==> src/rtl/cpu_control.sv <==
// -----------------------------------------------------------------------------
// cpu_control
//
// Top-level sequencer for the multi-cycle CPU. Each instruction is stepped
// through FETCH -> DECODE -> ALU -> (MEM) -> WB by pulsing exactly one stage
// enable per completed step. The controller also owns the single memory bus
// (instruction fetch vs. data access), watches for bus timeouts and services
// debug halt requests.
//
// Parameters:
//   TIMEOUT      max wait cycles for mem_ack before a bus error is raised
//
// Ports:
//   clk          system clock, rising edge
//   reset        synchronous active-high reset
//   mem_op_next  from ALU stage: current instruction needs a memory access
//   mem_ack      memory bus: current request completes this cycle
//   halt_req     debug halt request
//   mem_req      request to the memory bus
//   bus_sel      bus owner, 0 = instruction fetch, 1 = data access
//   fetch_en     one-cycle enable, fetch stage
//   decode_en    one-cycle enable, decode stage
//   alu_en       one-cycle enable, ALU stage
//   mem_en       one-cycle enable, memory stage
//   wb_en        one-cycle enable, writeback stage
//   halted       controller is in HALT
//   bus_error    sticky bus-timeout flag, cleared only by reset
//   instr_count  retired instruction counter (wraps silently)
//   dbg_state    current state encoding
// -----------------------------------------------------------------------------
module cpu_control #(
   parameter logic [7:0] TIMEOUT = 8'd200
) (
   input  logic        clk,
   input  logic        reset,
   input  logic        mem_op_next,
   input  logic        mem_ack,
   input  logic        halt_req,
   output logic        mem_req,
   output logic        bus_sel,
   output logic        fetch_en,
   output logic        decode_en,
   output logic        alu_en,
   output logic        mem_en,
   output logic        wb_en,
   output logic        halted,
   output logic        bus_error,
   output logic [15:0] instr_count,
   output logic [2:0]  dbg_state
);

   typedef enum logic [2:0] {
      FETCH  = 3'd0,
      DECODE = 3'd1,
      ALU    = 3'd2,
      MEM    = 3'd3,
      WB     = 3'd4,
      HALT   = 3'd5
   } stateT;

   stateT       state;
   logic [7:0]  waitCnt;
   logic [15:0] instrCount;
   logic        busError;

   // ---------------------------------------------------------------------------
   // Sequencer. waitCnt counts cycles a bus request has gone unanswered; it is
   // cleared on every entry into FETCH/MEM and on every ack so each access
   // starts its own timeout window. An ack in the timeout cycle still wins.
   // ---------------------------------------------------------------------------
   always_ff @(posedge clk) begin
      if (reset) begin
         state      <= FETCH;
         waitCnt    <= 8'd0;
         instrCount <= 16'd0;
         busError   <= 1'b0;
      end else begin
         case (state)
            FETCH: begin
               if (mem_ack) begin
                  state   <= DECODE;
                  waitCnt <= 8'd0;
               end else if (waitCnt == TIMEOUT) begin
                  busError <= 1'b1;
                  state    <= HALT;
               end else begin
                  waitCnt <= waitCnt + 8'd1;
               end
            end
            DECODE: begin
               state <= ALU;
            end
            ALU: begin
               // mem_op_next is only meaningful while the ALU stage is enabled
               state   <= mem_op_next ? MEM : WB;
               waitCnt <= 8'd0;
            end
            MEM: begin
               if (mem_ack) begin
                  state   <= WB;
                  waitCnt <= 8'd0;
               end else if (waitCnt == TIMEOUT) begin
                  busError <= 1'b1;
                  state    <= HALT;
               end else begin
                  waitCnt <= waitCnt + 8'd1;
               end
            end
            WB: begin
               instrCount <= instrCount + 16'd1;
               // halt requests only take effect at an instruction boundary
               state      <= halt_req ? HALT : FETCH;
               waitCnt    <= 8'd0;
            end
            HALT: begin
               // a bus error pins the controller here until reset
               if (!halt_req && !busError) begin
                  state   <= FETCH;
                  waitCnt <= 8'd0;
               end
            end
            default: begin
               state   <= FETCH;
               waitCnt <= 8'd0;
            end
         endcase
      end
   end

   // ---------------------------------------------------------------------------
   // Output decode from the registered state. fetch_en/mem_en follow mem_ack
   // in the same cycle. While reset is asserted every strobe is held low so no
   // stage sees a spurious enable or bus request during the reset cycle.
   // ---------------------------------------------------------------------------
   always_comb begin
      mem_req   = 1'b0;
      bus_sel   = 1'b0;
      fetch_en  = 1'b0;
      decode_en = 1'b0;
      alu_en    = 1'b0;
      mem_en    = 1'b0;
      wb_en     = 1'b0;
      halted    = 1'b0;
      if (!reset) begin
         case (state)
            FETCH: begin
               mem_req  = 1'b1;
               fetch_en = mem_ack;
            end
            DECODE: decode_en = 1'b1;
            ALU:    alu_en    = 1'b1;
            MEM: begin
               mem_req = 1'b1;
               bus_sel = 1'b1;
               mem_en  = mem_ack;
            end
            WB:     wb_en     = 1'b1;
            HALT:   halted    = 1'b1;
            default: ;
         endcase
      end
   end

   assign bus_error   = busError;
   assign instr_count = instrCount;
   assign dbg_state   = state;

endmodule

==> config.mk <==
export PLATFORM = ihp-sg13g2
export DESIGN_NAME = cpu_control
export DESIGN_NICKNAME = d
export VERILOG_FILES = /design/src/rtl/cpu_control.sv
export SDC_FILE = /design/constraint.sdc
export NUM_CORES = 1
export LEC_CHECK = 0
export CAP_MARGIN = 10
export CORE_MARGIN = 22
export CORE_UTILIZATION = 56
export DETAILED_ROUTE_END_ITERATION = 8
export DONT_BUFFER_PORTS = 1
export PLACE_DENSITY_LB_ADDON = 0.25
export SKIP_LAST_GASP = 1
export SYNTH_ARGS = -nofsm -noshare
export SYNTH_HDL_FRONTEND = slang
export SYNTH_SLANG_ARGS = --single-unit
==> constraint.sdc <==
create_clock -name clk -period 1 [get_ports clk]
set_input_delay 0 -clock clk [delete_from_list [all_inputs] [get_ports clk]]
set_output_delay 0 -clock clk [all_outputs]
set_load 0.01 [all_outputs]
[Word-level counts from Yosys, hierarchy flattened]
Index checks and enable logic that the tools add are counted.
Storage, ports and cells
  register bits after elaboration: 28
  bits of input ports: 5
  output and inout bits: 28
  logic and storage cells: 50
Cells by class
  $add $sub $neg: 2
  eq/ne operators: 8
  reduce and logical (&&, ||, !) cells: 7
  mux-type cells: 27
  bitwise operators: 2
Operator list (count)
  $mux 8: 3
  $pmux 8 s3: 1
  $mux 3: 6
  $pmux 3 s6: 1
  $add 16x1->16 const B: 1
  $mux 1: 16
  $add 8x1->8 const B: 1
  $eq 8x8->1 const B: 1
  $eq 3x2->1 const B: 2
  $eq 3x3->1 const B: 2
  $reduce_and 3->1: 2
  $eq 3x1->1 const B: 1
  $logic_not 3->1: 1
  $ne 3x3->1 const B: 1
  $logic_not 1->1: 2
  $ne 2x2->1 const B: 1
  $not 1->1: 2
  $reduce_or 2->1: 1
  $logic_and 1x1->1: 1

[Longest topological paths before layout]
Gate-level depths: netlist (run 1).
  depth in word-level cells: 4
  depth in mapped cells: 7
  gate-level depth less buffers: 5

[Worst setup path after synthesis (run 1)]
OpenSTA, ideal clock, no wires.
  path kind: register to register
  from: reg state[2] (netlist: dbg_state[2])
  to: reg instrCount[14] (netlist: instr_count[14])
  path slack: -0.180 ns
  path buffers: 1
  setup time: 0.122 ns
  clock period less this slack: 1.180 ns
  stages on the path, launching flop included: 7
  required time: 0.878 ns
  data arrival time: 1.058 ns
  cells stage by stage: dfrbpq_1 -> buf_8 -> nand2b_2 -> nor4_2 -> nand4_1 -> xor2_1 -> nor2_1
On the way
  cells in the longest elaborated chain, start to end: 1
Ends and longest elaborated chain
  start, declared: RTL line 61  | stateT state;
  start signal, assigned: RTL line 95  | state <= mem_op_next ? MEM : WB;
  start signal, assigned: RTL line 112  | state <= halt_req ? HALT : FETCH;
  $eq 3x3->1: RTL line 78  | case (state)
  end signal, assigned: RTL line 110  | instrCount <= instrCount + 16'd1;
  end, declared: RTL line 63  | logic [15:0] instrCount;
Every way passes these cells.
A chain may end at the register's enable or synchronous reset.

[Final worst setup path (run 1)]
  from: reg instrCount[2] (netlist: instr_count[2])
  to: reg instrCount[9] (netlist: instr_count[9])
On the way
  cells in the longest elaborated chain, start to end: 1
Ends and longest elaborated chain (RTL line)
  $add 16x1->16: 110
Every way passes these cells.

==> impl_metrics.py, run 1 <==
metrics = {
    "global_route": {
        "global_route.overflow_total": 0,
        "pin_count_of_the_biggest_net_entering_global_routing": 30,
        "antenna_violations_before_repair": 0,
        "wire_length_of_the_first_global_routing_pass_um": 9450,
        "global_route.usage.total": 0.0616,
        "first_global_vias": 1481,
    },
    "clock_network": {
        "post_cts_hold_buffer_count": 1,
        "numClockSinks": 28,
        "clkLatencyLatePin_ns": 0.19,
        "cts-buffers-inserted": 5,
        "cts_root_buffer": "buf_4",
        "clk_pin_slew_worst_paths_ns": 0.05,
        "cts.htree.levels": 2,
        "max-clock-path-buffers": 2,
        "tritoncts": "done",
    },
    "placed_design": {
        "hpwl_um": 4480,
        "dpl_worst_slack_ns": -0.119,
        "place_area_um2": 3420,
        "gp_congestion": 0.528,
        "placement.io_buffers": 0,
    },
    "floorplanning": {
        "fp.coreArea_um2": 4870,
        "die_x_um": 116,
        "pin_count": 33,
        "initial_utilization": 0.597,
        "die_area_um2": 13500,
        "floorplan.die.height_um": 116,
        "num_tap_cells": 0,
        "placementRows": 18,
    },
    "layout": {
        "final-seq-area_um2": 1380,
        "total_nets_final": 283,
        "antennaDiodeCount": 0,
        "layout.core_utilization": 0.788,
        "layout_commonest_cell": "buf_1",
        "final_design_area_no_fill_um2": 3830,
        "mostFrequentLayoutCells": "buf_1, tiehi, nor2_1, dfrbpq_1, buf_2",
        "areaGrowthSynthToFinish_pct": 32.1,
        "post_route_cells_drive_above_1_share": 0.208,
        "fill_cells": 195,
        "multi_input_comb_area_um2": 1480,
    },
    "routing": {
        "via_per_inst": 5.75,
        "drt_iter0_drc": 111,
        "routed_vias": 1605,
        "drt-total-wl_um": 6610,
        "avgRoutedWirePerCell_um": 23.7,
        "first_pass_iters": 4,
        "drcViolationCount": 0,
        "drt.antenna.violating_nets": 0,
    },
    "critical_path": {
        "cp-end-kind": "register",
        "timing.critical_path.fanout_max": 7,
        "crit_required_ns": 1.07,
        "path_common_cell": "nand4_1",
        "cp-start-kind": "register",
        "critical_path_buf_inv_count": 2,
        "critical-path-top-delay-family": "simple AND/OR/NAND/NOR gates",
        "slowest_stage": "dfrbpq_1",
        "reg2reg_setup_slack_ns": -0.18,
        "crit_path_category": "reg -> reg",
        "crit_path_max_incr_delay_ns": 0.19,
        "crit_path_cell_trace": "nand4_1 > nor4_2 > buf_4 > buf_2 > nand4_1 > xor2_1 > nor2_1",
        "cp_data_arrival_time_ns": 1.25,
    },
    "logic_synthesis": {
        "postSynth.topFlopCell": "dfrbpq_1",
        "postSynthAreaPerCell_um2": 16.0,
        "netlist_instances": 182,
        "syn_area_um2": 2900,
        "synth-seq-area-share": 0.473,
        "synth-warning-count": 1,
        "synth.ff_latch_count": 28,
        "synth_cell_type_count": 30,
    },
    "timing": {
        "worst_pin_slew_ns": 0.245,
        "tns_ns": -1.53,
        "period_needed_ns": 1.18,
        "clock_skew_ns": 0.00154,
        "drv_fanout": 0,
        "timing.final.setup_violations": 19,
        "final.hold.worst_slack_ns": -0.141,
        "final_max_slew_viols": 0,
        "share_of_the_clock_period_used_by_the_worst_path": 1.18,
        "max_freq_mhz": 849,
        "slew_headroom": 0.902,
        "finalHoldViolations": 22,
        "grt_setup_unrepaired": "true",
        "worst_case_setup_margin_in_the_final_layout_ns": -0.177,
    },
    "status": {
        "outcome": "finished with violations",
        "violated_checks": "negative hold slack, negative setup slack",
    },
    "power": {
        "cell_internal_pwr_mw": 1.89,
        "clock_power_share": 0.200,
        "cellPowerDensity_nw_per_um2": 600,
        "seqPwrFrac": 0.677,
        "totalPowerFinal_mw": 2.30,
        "power.switching_fraction": 0.179,
        "total_switching_power_mw": 0.412,
        "peakVddDrop_mv": 4.66,
        "leakagePower_nw": 88.7,
        "power.combinational.fraction": 0.123,
    },
    "job": {
        "timing.max_cap.violations": 0,
    },
    "hold_path": {
        "min-delay-path-class": "in -> reg",
    },
}
state kept, by name (all words and copies together), names as in the netlist:
name	flops
bus_error	1
dbg_state	3
waitCnt	8
instr_count	16
cell type report:
cell class / instances / share of cell area
Inverter: 7 / 0.0104
Timing Repair Buffer: 72 / 0.166
Clock buffer: 8 / 0.0246
Sequential cell: 28 / 0.361
Tie cell: 28 / 0.0530
Multi-Input combinational cell: 136 / 0.386
worst paths after layout:
kind | from | end | cells after the start
max | instr_count[2]$_SDFFE_PP0P_ | instr_count[9]$_SDFFE_PP0P_ | 7
max reg2reg | instr_count[2]$_SDFFE_PP0P_ | instr_count[9]$_SDFFE_PP0P_ | 7
min reg2reg | waitCnt[7]$_SDFFE_PP0P_ | waitCnt[7]$_SDFFE_PP0P_ | 1
min | reset | bus_error$_SDFFE_PP0P_ | 1
worst reg2reg max path, stage delays in order (launching register included):
cell and delay (ns):
dfrbpq_1 0.19, nand4_1 0.18, nor4_2 0.15, buf_4 0.15, buf_2 0.09, nand4_1 0.11, xor2_1 0.13, nor2_1 0.06
Yosys cell counts (5+ instances only):
library cell  count  area share
nand3_1          10       0.031
o21ai_1           9       0.028
buf_1             7       0.018
xor2_1           12       0.060
a21oi_1           9       0.028
inv_1             7       0.013
a22oi_1           5       0.019
nand2b_1          8       0.025
nor3_1            7       0.022
xnor2_1           5       0.025
dfrbpq_1         28        0.47
nand4_1           6       0.023
nand2_1          10       0.025
nor2_1           29       0.073
per-stage QoR:
stage,std cells,hold WS (ns)
6_report,279,-0.141
5_1_grt,279,-0.138
4_1_cts,267,-0.134
3_5_place_dp,253,0.0691
3_3_place_gp,253,0.0663
2_1_floorplan,209,0.113
power groups by stage:
| stage | combinational, mW | clock (mW) | sequential (mW) |
|---|---|---|---|
| 2_1_floorplan | 0.154 | 0 | 1.58 |
| 4_1_cts | 0.223 | 0.470 | 1.56 |
| 5_1_grt | 0.307 | 0.507 | 1.56 |
| 3_3_place_gp | 0.195 | 0 | 1.58 |
| 6_report | 0.283 | 0.459 | 1.56 |
| 3_5_place_dp | 0.207 | 0 | 1.58 |
cells by family after synthesis:
logic type                Yosys count  share of synthesized area
AOI/OAI and AO/OA                  25                     0.0837
xor gates and xnor gates           17                     0.0850
buffers and inverters              17                     0.0500
DFF                                28                      0.473
muxes                               2                     0.0125
other                               1                    0.00250
and+or+nand+nor                    92                      0.294
routing by layer:
layer | wire (um) | vias up | track usage
Metal2 | 3780 | 735 | 0.171
Metal1 | - | 803 | -
Metal5 | 0 | - | 0
Metal4 | 340 | 0 | 0
Metal3 | 2490 | 67 | 0.0862
what timing repair did:
action / 4_1_cts / 5_1_grt
endpoints found under the setup margin: 22 / 31
setup buffers: 5 / 12
pin swaps: 8 / 16
resized for setup: 11 / 33
endpoints found under the hold margin: 23 / 23
Power figures use the tool's default switching activity.
==> inputs of run 2 (changes only) <==
- CORE_UTILIZATION: 56 -> 45
- PLACE_DENSITY_LB_ADDON: 0.25 -> 0.3
==> impl_metrics.py, run 2 (synthesis gave the netlist of run 1 again) <==
metrics = {
    "timing": {
        "share_of_the_clock_period_used_by_the_worst_path": 1.08,
        "max_freq_mhz": 923,
        "grt_setup_unrepaired": "true",
        "drv_fanout": 0,
        "timing.final.setup_violations": 10,
        "clock_skew_ns": 0.00176,
        "worst_case_setup_margin_in_the_final_layout_ns": -0.0834,
        "final.hold.worst_slack_ns": -0.147,
        "period_needed_ns": 1.08,
        "finalHoldViolations": 24,
        "slew_headroom": 0.918,
        "final_max_slew_viols": 0,
        "worst_pin_slew_ns": 0.205,
    },
    "routing": {
        "drt_iter0_drc": 21,
        "first_pass_iters": 4,
        "via_per_inst": 5.28,
        "avgRoutedWirePerCell_um": 20.5,
        "drcViolationCount": 0,
        "routed_vias": 1398,
        "drt-total-wl_um": 5440,
        "drt.antenna.violating_nets": 0,
    },
    "layout": {
        "fill_cells": 365,
        "largest_reg_flops": 16,
        "final-seq-area_um2": 1380,
        "antennaDiodeCount": 0,
        "areaGrowthSynthToFinish_pct": 27.9,
        "total_nets_final": 269,
        "multi_input_comb_area_um2": 1440,
        "mostFrequentLayoutCells": "buf_1, tiehi, nor2_1, dfrbpq_1",
        "layout.core_utilization": 0.583,
        "post_route_cells_drive_above_1_share": 0.181,
        "layout_commonest_cell": "buf_1",
    },
    "critical_path": {
        "crit_path_cell_trace": "nand4_1 > nor4_2 > buf_8 > buf_1 > nand3_1 > xor2_1 > nor2_1",
        "timing.critical_path.fanout_max": 7,
        "cp-end-kind": "register",
        "cp-start-kind": "register",
        "cp_data_arrival_time_ns": 1.16,
        "crit_required_ns": 1.08,
        "critical_path_buf_inv_count": 2,
        "crit_path_category": "reg -> reg",
        "slowest_stage": "dfrbpq_1",
        "critical-path-top-delay-family": "simple AND/OR/NAND/NOR gates",
        "crit_path_max_incr_delay_ns": 0.19,
    },
    "global_route": {
        "pin_count_of_the_biggest_net_entering_global_routing": 30,
        "global_route.usage.total": 0.0493,
        "antenna_violations_before_repair": 0,
        "first_global_vias": 1399,
        "global_route.overflow_total": 0,
        "wire_length_of_the_first_global_routing_pass_um": 8600,
    },
    "hold_path": {
        "min-delay-path-class": "in -> reg",
    },
    "power": {
        "peakVddDrop_mv": 3.13,
        "totalPowerFinal_mw": 2.27,
        "leakagePower_nw": 180,
        "cellPowerDensity_nw_per_um2": 611,
    },
    "floorplanning": {
        "pin_count": 33,
        "placementRows": 21,
        "die_area_um2": 15500,
        "initial_utilization": 0.456,
        "num_tap_cells": 0,
        "die_x_um": 124,
        "floorplan.die.height_um": 124,
        "fp.coreArea_um2": 6360,
    },
    "clock_network": {
        "tritoncts": "done",
        "clkLatencyLatePin_ns": 0.20,
        "numClockSinks": 28,
        "max-clock-path-buffers": 2,
        "post_cts_hold_buffer_count": 1,
        "cts.htree.levels": 2,
        "clk_pin_slew_worst_paths_ns": 0.05,
        "cts_root_buffer": "buf_4",
        "cts-buffers-inserted": 5,
    },
    "placed_design": {
        "hpwl_um": 3980,
        "gp_congestion": 0.522,
        "placement.io_buffers": 0,
    },
    "status": {
        "violated_checks": "negative hold slack, negative setup slack",
        "outcome": "finished with violations",
    },
    "job": {
        "timing.max_cap.violations": 0,
    },
}
## run 2: what timing repair did
action / 4_1_cts / 5_1_grt
setup buffers: 3 / 8
hold endpoints to repair: 24 / 24
pin swaps: 1 / 19
resized for setup: 11 / 23
endpoints found under the setup margin: 17 / 30
## run 2: path summary, 6_finish.rpt
| kind | depth (start not counted) | slack [ns] | startpoint | end |
|---|---|---|---|---|
| max | 7 | -0.08 | instr_count[2]$_SDFFE_PP0P_ | instr_count[8]$_SDFFE_PP0P_ |
| min | 1 | -0.15 | reset | waitCnt[1]$_SDFFE_PP0P_ |
| max reg2reg | 7 | -0.08 | instr_count[2]$_SDFFE_PP0P_ | instr_count[8]$_SDFFE_PP0P_ |
| min reg2reg | 1 | 0.33 | waitCnt[7]$_SDFFE_PP0P_ | waitCnt[7]$_SDFFE_PP0P_ |
## run 2: report_power, final
group	switching (mW)	internal [mW]
Sequential	0.0111	1.54
Combinational	0.133	0.121
Clock	0.241	0.219
## run 2: layout make-up
| cell class | instances | share of cell area |
|---|---|---|
| Timing Repair Buffer | 58 | 0.150 |
| Sequential cell | 28 | 0.371 |
| Inverter | 7 | 0.0108 |
| Multi-Input combinational cell | 136 | 0.388 |
| Clock buffer | 8 | 0.0254 |
| Tie cell | 28 | 0.0547 |
## run 2: through the flow
step / cell area, um2 / TNS [ns] / instances / worst slack [ns]
after floorplan: 3110 / -1.09 / 209 / -0.170
after global placement: 3390 / -0.156 / 246 / -0.0443
after detailed placement: 3390 / -0.375 / 246 / -0.0789
after CTS: 3560 / -0.566 / 258 / -0.0958
after global routing: 3710 / -2.03 / 265 / -0.199
final: 3710 / -0.501 / 265 / -0.0834
## run 2: metal layers
layer	up-vias	wire, um	track usage	part of all wire
Metal1	780	-	-	-
Metal2	602	3090	0.129	0.57
Metal3	16	2300	0.0754	0.42
Metal4	0	46	0	0.0085
Metal5	-	0	0	0
==> inputs of run 3 (changes only) <==
- ABC_AREA: not set -> 1
==> impl_metrics.py, run 3 <==
metrics = {
    "logic_synthesis": {
        "syn_area_um2": 2650,
        "synth_cell_type_count": 23,
        "synth.largest_area_cell": "dfrbpq_1",
        "synth.ff_latch_count": 28,
        "synth-seq-area-share": 0.518,
        "postSynthAreaPerCell_um2": 14.6,
        "synth.cells.most_frequent": "dfrbpq_1, inv_1, nor2_1",
        "netlist_instances": 181,
        "synth.area.mux_share": 0,
        "synth_comb_area_leader": "simple AND/OR/NAND/NOR gates",
        "postSynth.topFlopCell": "dfrbpq_1",
        "synth_compound_gate_area_share": 0.0932,
        "yosys.area_share.xor_xnor": 0,
        "synth_top_area_frac": 0.518,
        "synth-warning-count": 1,
        "netlist_top_cells_area": "dfrbpq_1, nor3_1, nor2_1",
        "synthSimpleGateAreaFrac": 0.316,
    },
    "layout": {
        "antennaDiodeCount": 0,
        "largest_reg_flops": 16,
        "multi_input_comb_area_um2": 1230,
        "final-seq-area_um2": 1380,
        "fill_cells": 310,
        "post_route_cells_drive_above_1_share": 0.213,
        "finalNonFillerCells": 286,
        "mostFrequentLayoutCells": "buf_1, tiehi, inv_1, dfrbpq_1, nor2_1",
        "layout_commonest_cell": "buf_1",
        "areaGrowthSynthToFinish_pct": 39.8,
        "final_design_area_no_fill_um2": 3700,
        "total_nets_final": 290,
    },
    "floorplanning": {
        "die_area_um2": 14600,
        "placementRows": 20,
        "fp.coreArea_um2": 5770,
        "pin_count": 33,
        "die_x_um": 121,
        "floorplan.die.height_um": 121,
        "num_tap_cells": 0,
        "initial_utilization": 0.459,
    },
    "critical_path": {
        "crit_required_ns": 1.09,
        "cp-end-kind": "register",
        "cp-start-kind": "register",
        "cp_data_arrival_time_ns": 1.41,
        "crit_path_category": "reg -> reg",
        "timing.critical_path.fanout_max": 7,
    },
    "routing": {
        "routed_vias": 1462,
        "metal2Wirelength_um": 3370,
        "first_pass_iters": 4,
        "wl_metal3_um": 2090,
        "drt.antenna.violating_nets": 0,
        "via_per_inst": 5.11,
        "avgRoutedWirePerCell_um": 19.9,
        "metal4RoutedLength_um": 228,
        "drt-total-wl_um": 5690,
        "drt_iter0_drc": 62,
        "drcViolationCount": 0,
    },
    "status": {
        "outcome": "finished with violations",
        "violated_checks": "negative setup slack",
    },
    "timing": {
        "worst_case_setup_margin_in_the_final_layout_ns": -0.327,
        "grt_setup_unrepaired": "true",
        "tns_ns": -4.78,
        "period_needed_ns": 1.33,
        "finalHoldViolations": 0,
        "final_max_slew_viols": 0,
        "worst_pin_slew_ns": 0.202,
        "max_freq_mhz": 754,
        "clock_skew_ns": 0.00491,
        "share_of_the_clock_period_used_by_the_worst_path": 1.33,
        "drv_fanout": 0,
        "timing.final.setup_violations": 24,
        "slew_headroom": 0.920,
    },
    "power": {
        "total_switching_power_mw": 0.627,
        "cell_internal_pwr_mw": 2.07,
        "cellPowerDensity_nw_per_um2": 730,
        "clock_power_share": 0.172,
        "leakagePower_nw": 145,
        "power.combinational.fraction": 0.232,
        "totalPowerFinal_mw": 2.70,
        "peakVddDrop_mv": 8.31,
        "power.switching_fraction": 0.232,
        "seqPwrFrac": 0.596,
    },
    "placed_design": {
        "place_area_um2": 3250,
        "hpwl_um": 4020,
        "numPlacedInstances": 262,
        "placement.io_buffers": 0,
        "gp_congestion": 0.494,
    },
    "clock_network": {
        "clkLatencyLatePin_ns": 0.20,
        "clk_pin_slew_worst_paths_ns": 0.05,
        "tritoncts": "done",
        "max-clock-path-buffers": 2,
        "cts-buffers-inserted": 5,
        "cts_root_buffer": "buf_4",
        "cts.htree.levels": 2,
        "numClockSinks": 28,
    },
    "global_route": {
        "global_route.overflow_total": 0,
        "global_route.usage.total": 0.0575,
        "first_global_vias": 1386,
        "pin_count_of_the_biggest_net_entering_global_routing": 22,
        "antenna_violations_before_repair": 0,
        "wire_length_of_the_first_global_routing_pass_um": 8910,
    },
    "hold_path": {
        "min-delay-path-class": "in -> reg",
    },
    "job": {
        "timing.max_cap.violations": 0,
    },
}
[run 3: cell count changes after synthesis, sizes merged, moves of 7 or more]
cell    before  now
nor3         8   26
buf         10    3
inv          7   29
xor2        12    0
nand2b      10    2
nand3       10    3
[run 3: cells by family after synthesis]
family | after synthesis
other cells | 1
simple gates | 94
buf+inv | 32
compound gates | 26
flops | 28
[run 3: worst max-delay path: stages, from the launching register on]
cell,delay (ns)
dfrbpq_2,0.21
buf_1,0.18
nor3_2,0.10
inv_1,0.09
nor2_2,0.05
nor2_2,0.06
nor2_1,0.06
nor2_2,0.13
inv_2,0.10
o21ai_1,0.12
and3_1,0.13
[run 3: through the flow]
stage / utilization / hold slack [ns] / worst slack [ns]
global route: 0.642 / 0.0333 / -0.441
finish: 0.642 / 0.0326 / -0.327
CTS: 0.619 / 0.000492 / -0.300
global placement: 0.564 / 0.0645 / -0.229
floorplan: - / 0.0961 / -0.346
detailed placement: 0.564 / 0.0674 / -0.273
[run 3: area by class of cell]
cell class              instances  share of cell area
flip-flops and latches         28               0.373
multi-input cells             120               0.332
inverters                      29              0.0490
tie cells                      28              0.0549
repair buffers                 73               0.166
clock buffers                   8              0.0255
[run 3: per-layer routing]
metal	vias to the layer above	share of wire	GRT usage
Metal1	803	-	-
Metal2	613	0.59	0.168
Metal3	46	0.37	0.0748
Metal4	0	0.040	0
Metal5	-	0	0
[run 3: worst paths after layout]
check / slack [ns] / depth (start not counted) / start / endpoint
max: -0.33 / 10 / dbg_state[2]$_SDFFE_PP0P_ / waitCnt[2]$_SDFFE_PP0P_
min: 0.03 / 2 / mem_op_next / dbg_state[0]$_SDFFE_PP0P_
max reg2reg: -0.33 / 10 / dbg_state[2]$_SDFFE_PP0P_ / waitCnt[2]$_SDFFE_PP0P_
min reg2reg: 0.34 / 2 / waitCnt[5]$_SDFFE_PP0P_ / waitCnt[5]$_SDFFE_PP0P_
[run 3: what timing repair did]
action,CTS,global route
hold endpoints to repair,21,0
pin swaps,4,5
hold buffers,2,0
setup endpoints to repair,27,32
setup buffers,8,6
gates resized for setup,24,16
[run 3: power groups by stage]
| stage | combinational [mW] | clock (mW) | sequential, mW |
|---|---|---|---|
| final | 0.628 | 0.464 | 1.61 |
| after detailed placement | 0.460 | 0 | 1.63 |
| after global routing | 0.696 | 0.506 | 1.61 |
| after CTS | 0.592 | 0.474 | 1.61 |
| after floorplan | 0.266 | 0 | 1.65 |
| after global placement | 0.454 | 0 | 1.63 |
